`src/rtl/button_conditioner.sv`:
```
// Button conditioner: input synchronizer, four-state debounce FSM with
// registered level and strobe outputs, and a saturating hold timer that
// raises a single long-press strobe per accepted press.
module button_conditioner #(
    parameter int SYNC_STAGES       = 2,
    parameter int DEBOUNCE_CYCLES   = 500000,
    parameter int LONG_PRESS_CYCLES = 50000000
) (
    input  logic clk,
    input  logic rst_ext,
    input  logic btn_raw,
    output logic btn_level,
    output logic press_pulse,
    output logic release_pulse,
    output logic long_press_pulse
);

    localparam int DB_W   = $clog2(DEBOUNCE_CYCLES + 1);
    localparam int HOLD_W = $clog2(LONG_PRESS_CYCLES + 1);

    // The debounce counter stops one short of the full count: the sample that
    // arrives with the counter at DB_LAST is the last of the stable run.
    localparam logic [DB_W-1:0]   DB_LAST  = DB_W'(DEBOUNCE_CYCLES - 1);
    localparam logic [DB_W-1:0]   DB_ONE   = DB_W'(1);
    localparam logic [DB_W-1:0]   DB_ZERO  = DB_W'(0);
    localparam logic [HOLD_W-1:0] HOLD_MAX = HOLD_W'(LONG_PRESS_CYCLES);
    localparam logic [HOLD_W-1:0] HOLD_ARM = HOLD_W'(LONG_PRESS_CYCLES - 1);
    localparam logic [HOLD_W-1:0] HOLD_ONE = HOLD_W'(1);
    localparam logic [HOLD_W-1:0] HOLD_ZERO = HOLD_W'(0);

    typedef enum logic [1:0] {
        IDLE         = 2'd0,
        PRESS_WAIT   = 2'd1,
        PRESSED      = 2'd2,
        RELEASE_WAIT = 2'd3
    } state_t;

    logic                   rst_meta_q;
    logic                   rst_int_q;
    logic [SYNC_STAGES-1:0] sync_q;
    logic                   btn_sync;

    state_t                 state_q,   state_d;
    logic [DB_W-1:0]        db_cnt_q,  db_cnt_d;
    logic [HOLD_W-1:0]      hold_cnt_q, hold_cnt_d;
    logic                   level_q,   level_d;
    logic                   press_q,   press_d;
    logic                   release_q, release_d;
    logic                   long_q,    long_d;

    // Reset synchronizer: assert internal reset at once, release it on the second clean edge.
    always_ff @(posedge clk or posedge rst_ext) begin
        if (rst_ext) begin
            rst_meta_q <= 1'b1;
            rst_int_q  <= 1'b1;
        end else begin
            rst_meta_q <= 1'b0;
            rst_int_q  <= rst_meta_q;
        end
    end

    // Metastability chain: the only logic that ever looks at btn_raw.
    always_ff @(posedge clk or posedge rst_int_q) begin
        if (rst_int_q) begin
            sync_q <= {SYNC_STAGES{1'b0}};
        end else begin
            sync_q <= {sync_q[SYNC_STAGES-2:0], btn_raw};
        end
    end

    assign btn_sync = sync_q[SYNC_STAGES-1];

    // State, counters and registered outputs.
    always_ff @(posedge clk or posedge rst_int_q) begin
        if (rst_int_q) begin
            state_q    <= IDLE;
            db_cnt_q   <= DB_ZERO;
            hold_cnt_q <= HOLD_ZERO;
            level_q    <= 1'b0;
            press_q    <= 1'b0;
            release_q  <= 1'b0;
            long_q     <= 1'b0;
        end else begin
            state_q    <= state_d;
            db_cnt_q   <= db_cnt_d;
            hold_cnt_q <= hold_cnt_d;
            level_q    <= level_d;
            press_q    <= press_d;
            release_q  <= release_d;
            long_q     <= long_d;
        end
    end

    // Next-state logic: debounce transitions plus the hold timer that keeps
    // running across release bounces while the button is logically down.
    always_comb begin
        state_d    = state_q;
        db_cnt_d   = db_cnt_q;
        hold_cnt_d = hold_cnt_q;
        level_d    = level_q;
        press_d    = 1'b0;
        release_d  = 1'b0;
        long_d     = 1'b0;

        if ((state_q == PRESSED) || (state_q == RELEASE_WAIT)) begin
            if (hold_cnt_q != HOLD_MAX) begin
                hold_cnt_d = hold_cnt_q + HOLD_ONE;
            end else begin
                hold_cnt_d = hold_cnt_q;
            end
            if (hold_cnt_q == HOLD_ARM) begin
                long_d = 1'b1;
            end else begin
                long_d = 1'b0;
            end
        end else begin
            hold_cnt_d = hold_cnt_q;
        end

        case (state_q)
            IDLE: begin
                if (btn_sync) begin
                    state_d  = PRESS_WAIT;
                    db_cnt_d = DB_ZERO;
                end else begin
                    state_d  = IDLE;
                end
            end
            PRESS_WAIT: begin
                if (!btn_sync) begin
                    state_d = IDLE;
                end else if (db_cnt_q == DB_LAST) begin
                    state_d    = PRESSED;
                    level_d    = 1'b1;
                    press_d    = 1'b1;
                    hold_cnt_d = HOLD_ZERO;
                end else begin
                    db_cnt_d = db_cnt_q + DB_ONE;
                end
            end
            PRESSED: begin
                if (!btn_sync) begin
                    state_d  = RELEASE_WAIT;
                    db_cnt_d = DB_ZERO;
                end else begin
                    state_d  = PRESSED;
                end
            end
            RELEASE_WAIT: begin
                if (btn_sync) begin
                    state_d = PRESSED;
                end else if (db_cnt_q == DB_LAST) begin
                    state_d   = IDLE;
                    level_d   = 1'b0;
                    release_d = 1'b1;
                end else begin
                    db_cnt_d = db_cnt_q + DB_ONE;
                end
            end
            default: begin
                state_d = IDLE;
                level_d = 1'b0;
            end
        endcase
    end

    assign btn_level        = level_q;
    assign press_pulse      = press_q;
    assign release_pulse    = release_q;
    assign long_press_pulse = long_q;

endmodule

```
`config.mk`:
```
export PLATFORM = ihp-sg13g2
export DESIGN_NAME = button_conditioner
export DESIGN_NICKNAME = d
export VERILOG_FILES = /design/src/rtl/button_conditioner.sv
export SDC_FILE = /design/constraint.sdc
export NUM_CORES = 1
export LEC_CHECK = 0
export ABC_CLOCK_PERIOD_IN_PS = 1800
export BUFFER_PORTS_ARGS = -buffer_cell sg13g2_buf_4
export CAP_MARGIN = 40
export CORE_UTILIZATION = 61
export CTS_CLUSTER_DIAMETER = 60
export CTS_CLUSTER_SIZE = 5
export DETAILED_ROUTE_END_ITERATION = 6
export PLACE_DENSITY = 0.81
export SETUP_SLACK_MARGIN = 0.5
export SKIP_LAST_GASP = 1
export SLEW_MARGIN = 30
export SYNTH_ARGS = -nofsm -noshare
export SYNTH_HDL_FRONTEND = slang
export SYNTH_SLANG_ARGS = --single-unit
export TNS_END_PERCENT = 100
```
`constraint.sdc`:
```
create_clock -name clk -period 1.8 [get_ports clk]
set_clock_uncertainty 0.2 [all_clocks]
set_input_delay 0.09 -clock clk [delete_from_list [all_inputs] [get_ports clk]]
set_output_delay 0.09 -clock clk [all_outputs]
set_load 0.02 [all_outputs]
```
==> results.json, run 1 <==
{
  "critPathCaptureType": "flop",
  "drt_iter0_drc": 213,
  "tightest_slew_ns": 0.300,
  "antenna_cells": 0,
  "die_w_um": 127,
  "dpl.hpwl_um": 5550,
  "cap_violations": 0,
  "dr_wl_metal4_um": 442,
  "synth_xor_area_share_pct": 8.93,
  "synth_cell_types": 32,
  "cp.arrival_ns": 1.41,
  "htree_levels": 3,
  "worst_path_max_delay_cell": "dfrbpq_1",
  "io_buffers": 6,
  "tns_ns": 0,
  "fp-row-count": 24,
  "setup_viol": 0,
  "syn_inst": 298,
  "wl_metal2_um": 5080,
  "initial_core_util_pct": 62.6,
  "r2r_start": "db_cnt_q[4]$_DFFE_PP0P_",
  "crit_required_ns": 1.72,
  "avgRoutedWirePerCell_um": 23.5,
  "fin_cells": 388,
  "grt_pass1_vias": 2326,
  "grt_max_degree": 9,
  "mostFrequentLayoutCells": "buf_1, dfrbpq_1, nand2_1",
  "syn_nets": 301,
  "ys_ff_latch": 55,
  "grt_usage_pct": 7.58,
  "grt_pass1_wl_um": 13900,
  "area_growth_pct": 22.4,
  "cts_buffers": 9,
  "dr_wl_metal3_um": 3590,
  "fmax_ghz": 0.674,
  "fin_crit_sh_pct": 82.4,
  "clk_latency_ns": 0.24,
  "synth_compound_area_share_pct": 4.43,
  "synth_ff_type": "dfrbpq_1",
  "taps": 0,
  "holdWs_ns": 0.0925,
  "maxSlewHeadroom_pct": 88.1,
  "drv_slew": 0,
  "drt_wl_total_um": 9120,
  "critPathCapture": "hold_cnt_q[17]$_DFF_PP0_",
  "viasPerCell": 6.29,
  "fanout_violations": 0,
  "yosys.area_share.simple_pct": 29.5,
  "cp_cell_sequence": "nand2b_1, nor4_2, nand3_1, nor3_2, buf_8, buf_16, nor2_2",
  "r2r.worst_path.cells": 7,
  "nets": 389,
  "dp.cells": 318,
  "hold_viol": 0,
  "synth_comb_area_leader": "simple AND/OR/NAND/NOR gates",
  "crit_path_max_fanout": 7,
  "layout_commonest_cell": "buf_1",
  "coreArea_um2": 8320,
  "status": "finished clean",
  "seq_area_frac_synth_pct": 51.8,
  "clkTransAtPathRegs_ns": 0.05,
  "place.gp.congestion": 0.463,
  "synth_area_per_cell_um2": 17.5,
  "ys_warn_count": 1,
  "clk_path_buf_depth": 2,
  "r2r-end": "hold_cnt_q[17]$_DFF_PP0_",
  "muxShareOfSynthArea_pct": 1.39,
  "dr.pass1.iters": 4,
  "grt_overflow": 0,
  "cts.sinks": 55,
  "fin_crit_ns": 1.48,
  "synthesis.area_um2": 5200,
  "drc": 0,
  "path_class": "reg2reg",
  "reg2reg_slack_ns": 0.32,
  "die-area_um2": 16200,
  "cp-startpoint": "db_cnt_q[4]$_DFFE_PP0P_",
  "rsz0062_at_grt": "true",
  "num_io_pins": 7,
  "startpoint_type": "flop",
  "power.density_nw_per_um2": 349,
  "fp.dieH_um": 127,
  "drive_above_1_share_pct": 26.3,
  "final_util_pct": 76.6,
  "via_count": 2440,
  "routed.top_layer": "Metal4",
  "clockRootBuffer": "buf_4",
  "holdCritPathClass": "reg2reg",
  "antenna_found_initial": 0,
  "critical-path-max-stage-delay_ns": 0.25,
  "ant_nets": 0,
  "max-vdd-ir-drop_v": 0.00219,
  "tritoncts": "done",
  "p_leak_uw": 0.172
}
[kinds of logic after synthesis]
group,Yosys count
muxes,4
AOI/OAI and AO/OA,24
DFF,55
and+or+nand+nor,159
xor gates and xnor gates,32
other,1
buffers and inverters,23
[worst max-delay path, delay by kind of cell, from the launching register on]
| kind | cells | cell delay (ns) |
|---|---|---|
| buffers and inverters | 2 | 0.23 |
| flip-flops | 1 | 0.25 |
| AND/OR/NAND/NOR | 5 | 0.70 |
[worst min path at each step]
stage,startpoint,endpoint,slack [ns],cells past startpoint
after floorplan,btn_raw,sync_q[0]$_DFF_PP0_,-0.08,0
after detailed placement,btn_raw,sync_q[0]$_DFF_PP0_,-0.02,1
after CTS,hold_cnt_q[7]$_DFF_PP0_,long_press_pulse$_DFF_PP0_,0.08,1
after global placement,btn_raw,sync_q[0]$_DFF_PP0_,-0.02,1
final,hold_cnt_q[7]$_DFF_PP0_,long_press_pulse$_DFF_PP0_,0.09,1
after global routing,hold_cnt_q[7]$_DFF_PP0_,long_press_pulse$_DFF_PP0_,0.10,1
[synth_stat cells (4+ instances only)]
| cell type | n | area, um2 |
|---|---|---|
| dfrbpq_1 | 55 | 2690 |
| nand2_1 | 34 | 247 |
| nand3_1 | 22 | 200 |
| xor2_1 | 20 | 290 |
| nor2_2 | 19 | 207 |
| nor2_1 | 18 | 131 |
| inv_1 | 15 | 81.6 |
| nand4_1 | 14 | 152 |
| o21ai_1 | 14 | 127 |
| xnor2_1 | 12 | 174 |
| nor3_1 | 9 | 81.6 |
| nand2b_1 | 7 | 63.5 |
| nor4_1 | 6 | 65.3 |
| a21oi_1 | 5 | 45.4 |
| and4_1 | 5 | 72.6 |
| and2_1 | 4 | 36.3 |
| mux2_1 | 4 | 72.6 |
| or2_1 | 4 | 36.3 |
[per-layer routing]
metal   global-route usage, %  up-vias
Metal5                      0        -
Metal4                 0.0296        0
Metal3                   10.8       73
Metal2                   20.7     1120
Metal1                      -     1247
[stage by stage]
step | area [um2] | setup slack (ns) | total power (uW)
3_3_place_gp | 5370 | 0.245 | 1760
2_1_floorplan | 5210 | 0.395 | 1740
3_5_place_dp | 5370 | 0.207 | 1760
5_1_grt | 6370 | 0.234 | 2280
4_1_cts | 6140 | 0.411 | 2220
6_report | 6370 | 0.317 | 2220
[sequential cells by signal (all words and copies together), names as in the netlist]
signal / cells
rst_meta_q: 1
db_cnt_q: 19
hold_cnt_q: 26
sync_q: 2
press_pulse: 1
release_pulse: 1
btn_level: 1
long_press_pulse: 1
rst_int_q: 1
state_q: 2
[timing repair]
action	in CTS	in global routing
setup buffers	40	13
endpoints found under the setup margin	49	51
gates resized for setup	42	16
endpoints found under the hold margin	5	0
hold buffers	4	0
pin swaps	31	23
[report_power, final]
| group | switching (uW) | internal [uW] |
|---|---|---|
| clock | 255 | 205 |
| sequential | 7.25 | 1670 |
| combinational | 50.8 | 32.5 |
[layout make-up]
| class | count | area, um2 |
|---|---|---|
| tie cells | 1 | 7.26 |
| clock buffers | 12 | 152 |
| inverters | 15 | 81.6 |
| multi-input cells | 219 | 2400 |
| clock inverters | 1 | 5.44 |
| flip-flops and latches | 55 | 2730 |
| repair buffers | 85 | 991 |
| fillers | 310 | 1950 |
(Power assumes the default switching activity.)
==> run 2: changes to the inputs <==
--- a/config.mk
+++ b/config.mk
@@ -5,7 +5,7 @@
 export SDC_FILE = /design/constraint.sdc
 export NUM_CORES = 1
 export LEC_CHECK = 0
-export ABC_CLOCK_PERIOD_IN_PS = 1800
+export ABC_CLOCK_PERIOD_IN_PS = 1550
 export BUFFER_PORTS_ARGS = -buffer_cell sg13g2_buf_4
 export CAP_MARGIN = 40
 export CORE_UTILIZATION = 61
==> constraint.sdc (replaced) <==
create_clock -name clk -period 1.55 [get_ports clk]
set_clock_uncertainty 0.2 [all_clocks]
set_input_delay 0.0775 -clock clk [delete_from_list [all_inputs] [get_ports clk]]
set_output_delay 0.0775 -clock clk [all_outputs]
set_load 0.02 [all_outputs]
==> run 2 against run 1 <==
  * Final area down 0.11%
  * Flip-flop and latch count unchanged
  * Hold slack worse by 0.091 ns
  * Fmax down 1.1%
  * Combinational power up 16%
  * Largest power group unchanged
  * Final cell count up 0.26%
==> results.json, run 2 (same netlist as run 1, synthesis figures left out) <==
{
  "status": "finished clean",
  "die_w_um": 127,
  "avgRoutedWirePerCell_um": 24.1,
  "dr.pass1.iters": 4,
  "io_buffers": 6,
  "fmax_ghz": 0.667,
  "tritoncts": "done",
  "grt_pass1_vias": 2353,
  "multi_input_area_um2": 2430,
  "finalPower_uw": 2620,
  "holdWs_ns": 0.00186,
  "antenna_found_initial": 0,
  "max-vdd-ir-drop_v": 0.00331,
  "mostFrequentLayoutCells": "buf_1, nand2_1, dfrbpq_1",
  "drv_slew": 0,
  "ant_nets": 0,
  "p_int_uw": 2240,
  "fin_crit_sh_pct": 96.8,
  "power.density_nw_per_um2": 412,
  "tightest_slew_ns": 0.308,
  "p_sw_uw": 379,
  "maxSlewHeadroom_pct": 87.7,
  "grt_usage_pct": 7.57,
  "seqPwrFrac_pct": 74.5,
  "critical-path-max-stage-delay_ns": 0.19,
  "final_util_pct": 76.5,
  "drive_above_1_share_pct": 29.6,
  "critPathCaptureType": "flop",
  "holdCritPathClass": "reg2reg",
  "htree_levels": 3,
  "crit_path_max_fanout": 4,
  "regMostFlops": "hold_cnt_q",
  "cap_violations": 0,
  "crit_required_ns": 1.48,
  "hold_viol": 0,
  "clkTransAtPathRegs_ns": 0.05,
  "cts.sinks": 55,
  "drt_iter0_drc": 248,
  "fillers": 319,
  "cpMostUsedCell": "buf_1",
  "fp-row-count": 24,
  "clk_latency_ns": 0.24,
  "grt_overflow": 0,
  "fp.dieH_um": 127,
  "die-area_um2": 16200,
  "cp.arrival_ns": 1.43,
  "antenna_cells": 0,
  "cp_cell_sequence": "nand4_1, buf_1, nor4_2, nand3_1, buf_1, buf_2, buf_1, buf_1, a21o_1",
  "worst_path_max_delay_cell": "dfrbpq_2",
  "cts_buffers": 9,
  "place.gp.congestion": 0.452,
  "rsz0062_at_grt": "true",
  "viasPerCell": 6.33,
  "path_class": "reg2reg",
  "clockRootBuffer": "buf_4",
  "p_sw_share_pct": 14.4,
  "via_count": 2463,
  "fin_crit_ns": 1.50,
  "layout_commonest_cell": "buf_1",
  "reg.largest.list": "hold_cnt_q: 26 flops, db_cnt_q: 19 flops",
  "taps": 0,
  "reg2reg_slack_ns": 0.05,
  "p_comb_share_pct": 3.7,
  "dpl.hpwl_um": 5350,
  "nets": 387,
  "num_io_pins": 7,
  "r2r_start": "db_cnt_q[1]$_DFFE_PP0P_",
  "cp-startpoint": "db_cnt_q[1]$_DFFE_PP0P_",
  "clk_path_buf_depth": 2,
  "setup_viol": 0,
  "regArea_um2": 2740,
  "largest_reg_flops": 26,
  "startpoint_type": "flop",
  "grt_pass1_wl_um": 13900,
  "r2r-end": "state_q[1]$_DFFE_PP0P_",
  "critPathCapture": "state_q[1]$_DFFE_PP0P_",
  "drc": 0,
  "area_growth_pct": 22.2,
  "r2r.worst_path.cells": 9,
  "coreArea_um2": 8320,
  "tns_ns": 0,
  "p_leak_uw": 0.170,
  "grt_max_degree": 9,
  "initial_core_util_pct": 62.6,
  "fanout_violations": 0,
  "drt_wl_total_um": 9380,
  "clkPwrFrac_pct": 21.8
}
==> run 2: power groups by stage <==
stage          Combinational [uW]  Clock [uW]  Sequential, uW
6_report                     97.1         571            1950
3_5_place_dp                 59.9           0            1990
5_1_grt                       110         635            1950
3_3_place_gp                 59.6           0            1990
4_1_cts                      86.9         581            1950
2_1_floorplan                28.6           0            1990
==> run 2: repair_timing <==
item	in CTS	in global routing
resized for setup	40	25
endpoints found under the setup margin	51	53
pin swaps	27	25
setup buffers	28	18
gates cloned	0	0
hold buffers	2	0
hold endpoints to repair	3	0
==> run 2: how the worst min path moves through the flow <==
stage / from / end / slack, ns / cells past startpoint
after floorplan: btn_raw / sync_q[0]$_DFF_PP0_ / -0.09 / 0
after global placement: btn_raw / sync_q[0]$_DFF_PP0_ / -0.03 / 1
after detailed placement: btn_raw / sync_q[0]$_DFF_PP0_ / -0.03 / 1
after CTS: sync_q[0]$_DFF_PP0_ / sync_q[1]$_DFF_PP0_ / 0.005 / 0
after global routing: rst_meta_q$_DFF_PP1_ / rst_int_q$_DFF_PP1_ / 0.01 / 0
final: sync_q[0]$_DFF_PP0_ / sync_q[1]$_DFF_PP0_ / 0.002 / 0
==> run 2: per-layer routing <==
layer	routed length [um]	track usage, %
Metal2	5050	19.7
Metal3	3580	11.4
Metal5	0	0
Metal4	753	0.118
==> run 2: worst max-delay path, delay by kind of cell (launching register included) <==
family / cells / cell delay (ns)
AOI/OAI and AO/OA: 1 / 0.11
DFF: 1 / 0.19
buffers and inverters: 5 / 0.43
and+or+nand+nor: 3 / 0.45
==> run 2: area by class of cell <==
type / instances / share of cell area, %
sequential: 55 / 43.1
multi-input combinational: 219 / 38.2
timing repair buffer: 83 / 14.5
clock buffer: 15 / 2.74
inverter: 15 / 1.28
tie: 1 / 0.114
clock inverter: 1 / 0.0856
==> run 2: through the flow <==
step                setup WS, ns  instance area [um2]  instances
floorplan                  0.147                 5230        298
global placement          0.0859                 5450        325
detailed placement        0.0340                 5450        325
CTS                        0.116                 6050        371
global route             -0.0979                 6360        389
finish                    0.0498                 6360        389
==> run 3: changes to the inputs <==
--- a/config.mk
+++ b/config.mk
@@ -13,6 +13,7 @@
 export CTS_CLUSTER_SIZE = 5
 export DETAILED_ROUTE_END_ITERATION = 6
 export PLACE_DENSITY = 0.81
+export REMOVE_ABC_BUFFERS = 1
 export SETUP_SLACK_MARGIN = 0.5
 export SKIP_LAST_GASP = 1
 export SLEW_MARGIN = 30
==> run 3 against run 2 <==
  * Non-clock buffer count increased by 8
  * Sequential power about the same
  * Critical path depth decreased by 3
  * Critical endpoint is now hold_cnt_q[17]$_DFF_PP0_
==> results.json, run 3 (same netlist as run 1, synthesis figures left out) <==
{
  "status": "finished clean",
  "post_dp_cell_area_um2": 5480,
  "cts.sinks": 55,
  "avgRoutedWirePerCell_um": 26.0,
  "area_growth_pct": 23.4,
  "startpoint_type": "flop",
  "taps": 0,
  "dr_wl_metal3_um": 4060,
  "clockRootBuffer": "buf_4",
  "wl_metal2_um": 5330,
  "grt_overflow": 0,
  "cts_buffers": 9,
  "fp-row-count": 24,
  "layout_setup_ws_ns": 0.00413,
  "holdCritPathClass": "reg2reg",
  "drive_above_1_share_pct": 30.2,
  "dpl.hpwl_um": 5550,
  "fin_crit_ns": 1.55,
  "hold_viol": 0,
  "die-area_um2": 16200,
  "mostFrequentLayoutCells": "buf_1, dfrbpq_1, nand2_1",
  "antenna_cells": 0,
  "critPathCaptureType": "flop",
  "grt_max_degree": 9,
  "drc": 0,
  "setup_viol": 0,
  "p_leak_uw": 0.171,
  "cap_violations": 0,
  "post-route-cell-area_um2": 6420,
  "dr.pass1.iters": 4,
  "viasPerCell": 6.76,
  "place.gp.congestion": 0.453,
  "fillers": 298,
  "grt_pass1_wl_um": 14100,
  "finalPower_uw": 2570,
  "dr_wl_metal4_um": 782,
  "crit_required_ns": 1.47,
  "clk_latency_ns": 0.24,
  "reg.largest.list": "hold_cnt_q: 26 flops, db_cnt_q: 19 flops",
  "drt_iter0_drc": 221,
  "grt_pass1_vias": 2392,
  "clk_path_buf_depth": 2,
  "drv_slew": 0,
  "largest_reg_flops": 26,
  "regMostFlops": "hold_cnt_q",
  "path_class": "reg2reg",
  "crit_path_max_fanout": 7,
  "power.density_nw_per_um2": 401,
  "fmax_ghz": 0.647,
  "htree_levels": 3,
  "drt_wl_total_um": 10200,
  "io_buffers": 6,
  "die_w_um": 127,
  "maxSlewHeadroom_pct": 88.6,
  "max-vdd-ir-drop_v": 0.00382,
  "ant_nets": 0,
  "antenna_found_initial": 0,
  "coreArea_um2": 8320,
  "nets": 395,
  "rsz0062_at_grt": "true",
  "grt_usage_pct": 7.53,
  "layout_commonest_cell": "buf_1",
  "fanout_violations": 0,
  "fin_crit_sh_pct": 99.7,
  "initial_core_util_pct": 62.6,
  "final_util_pct": 77.2,
  "tightest_slew_ns": 0.285,
  "via_count": 2642,
  "num_io_pins": 7,
  "clkTransAtPathRegs_ns": 0.05,
  "tritoncts": "done",
  "cp.arrival_ns": 1.46,
  "pre_cts_slack_ns": 0.0107,
  "fp.dieH_um": 127
}
-- run 3: worst paths after layout --
path,from,end,slack (ns),cells past startpoint
min in group asynchronous,rst_int_q$_DFF_PP1_,db_cnt_q[0]$_DFFE_PP0P_,0.23,0
setup / recovery,hold_cnt_q[6]$_DFF_PP0_,hold_cnt_q[17]$_DFF_PP0_,0.004,6
hold reg to reg,sync_q[0]$_DFF_PP0_,sync_q[1]$_DFF_PP0_,0.0003,0
max in group asynchronous,rst_int_q$_DFF_PP1_,hold_cnt_q[18]$_DFF_PP0_,0.55,2
hold / removal,sync_q[0]$_DFF_PP0_,sync_q[1]$_DFF_PP0_,0.0003,0
setup reg to reg,hold_cnt_q[6]$_DFF_PP0_,hold_cnt_q[17]$_DFF_PP0_,0.004,6
-- run 3: per-layer routing --
layer / vias to the layer above / GRT usage (%) / part of all wire, %
Metal2: 1259 / 20.2 / 52
Metal4: 0 / 0.118 / 7.7
Metal5: - / 0 / 0
Metal1: 1246 / - / -
Metal3: 137 / 11.0 / 40
-- run 3: worst max-delay path, stage by stage (launching register included) --
cell,delay (ns)
dfrbpq_2,0.20
nand4_1,0.20
nor4_2,0.28
buf_2,0.18
nand3_1,0.12
xor2_1,0.15
nor2_2,0.09
-- run 3: where the power goes --
part           switching [uW]  internal, uW
clock network             293           216
logic                    61.8          50.1
registers                11.2          1940
total                     366          2210
-- run 3: final cells by class --
cell class,count,area (um2),share of cell area [%]
Sequential cell,55,2720,42.4
Inverter,15,81.6,1.27
Tie cell,1,7.26,0.113
Clock buffer,9,131,2.03
Timing Repair Buffer,91,1010,15.8
Multi-Input combinational cell,219,2460,38.3
Clock inverter,1,5.44,0.0848
-- run 3: what timing repair did --
| item | 4_1_cts | 5_1_grt |
|---|---|---|
| endpoints found under the hold margin | 3 | 0 |
| resized for setup | 55 | 29 |
| pin swaps | 40 | 21 |
| hold buffers | 2 | 0 |
| setup endpoints to repair | 59 | 57 |
| setup buffers | 23 | 24 |
-- run 3: per-stage QoR --
step / cells / TNS, ns / hold WS [ns]
4_1_cts: 367 / 0 / 0.000379
5_1_grt: 391 / -1.15 / 0.00783
3_3_place_gp: 332 / 0 / -0.0301
3_5_place_dp: 332 / 0 / -0.0296
6_report: 391 / 0 / 0.000281
2_1_floorplan: 290 / -9.69 / -0.0903
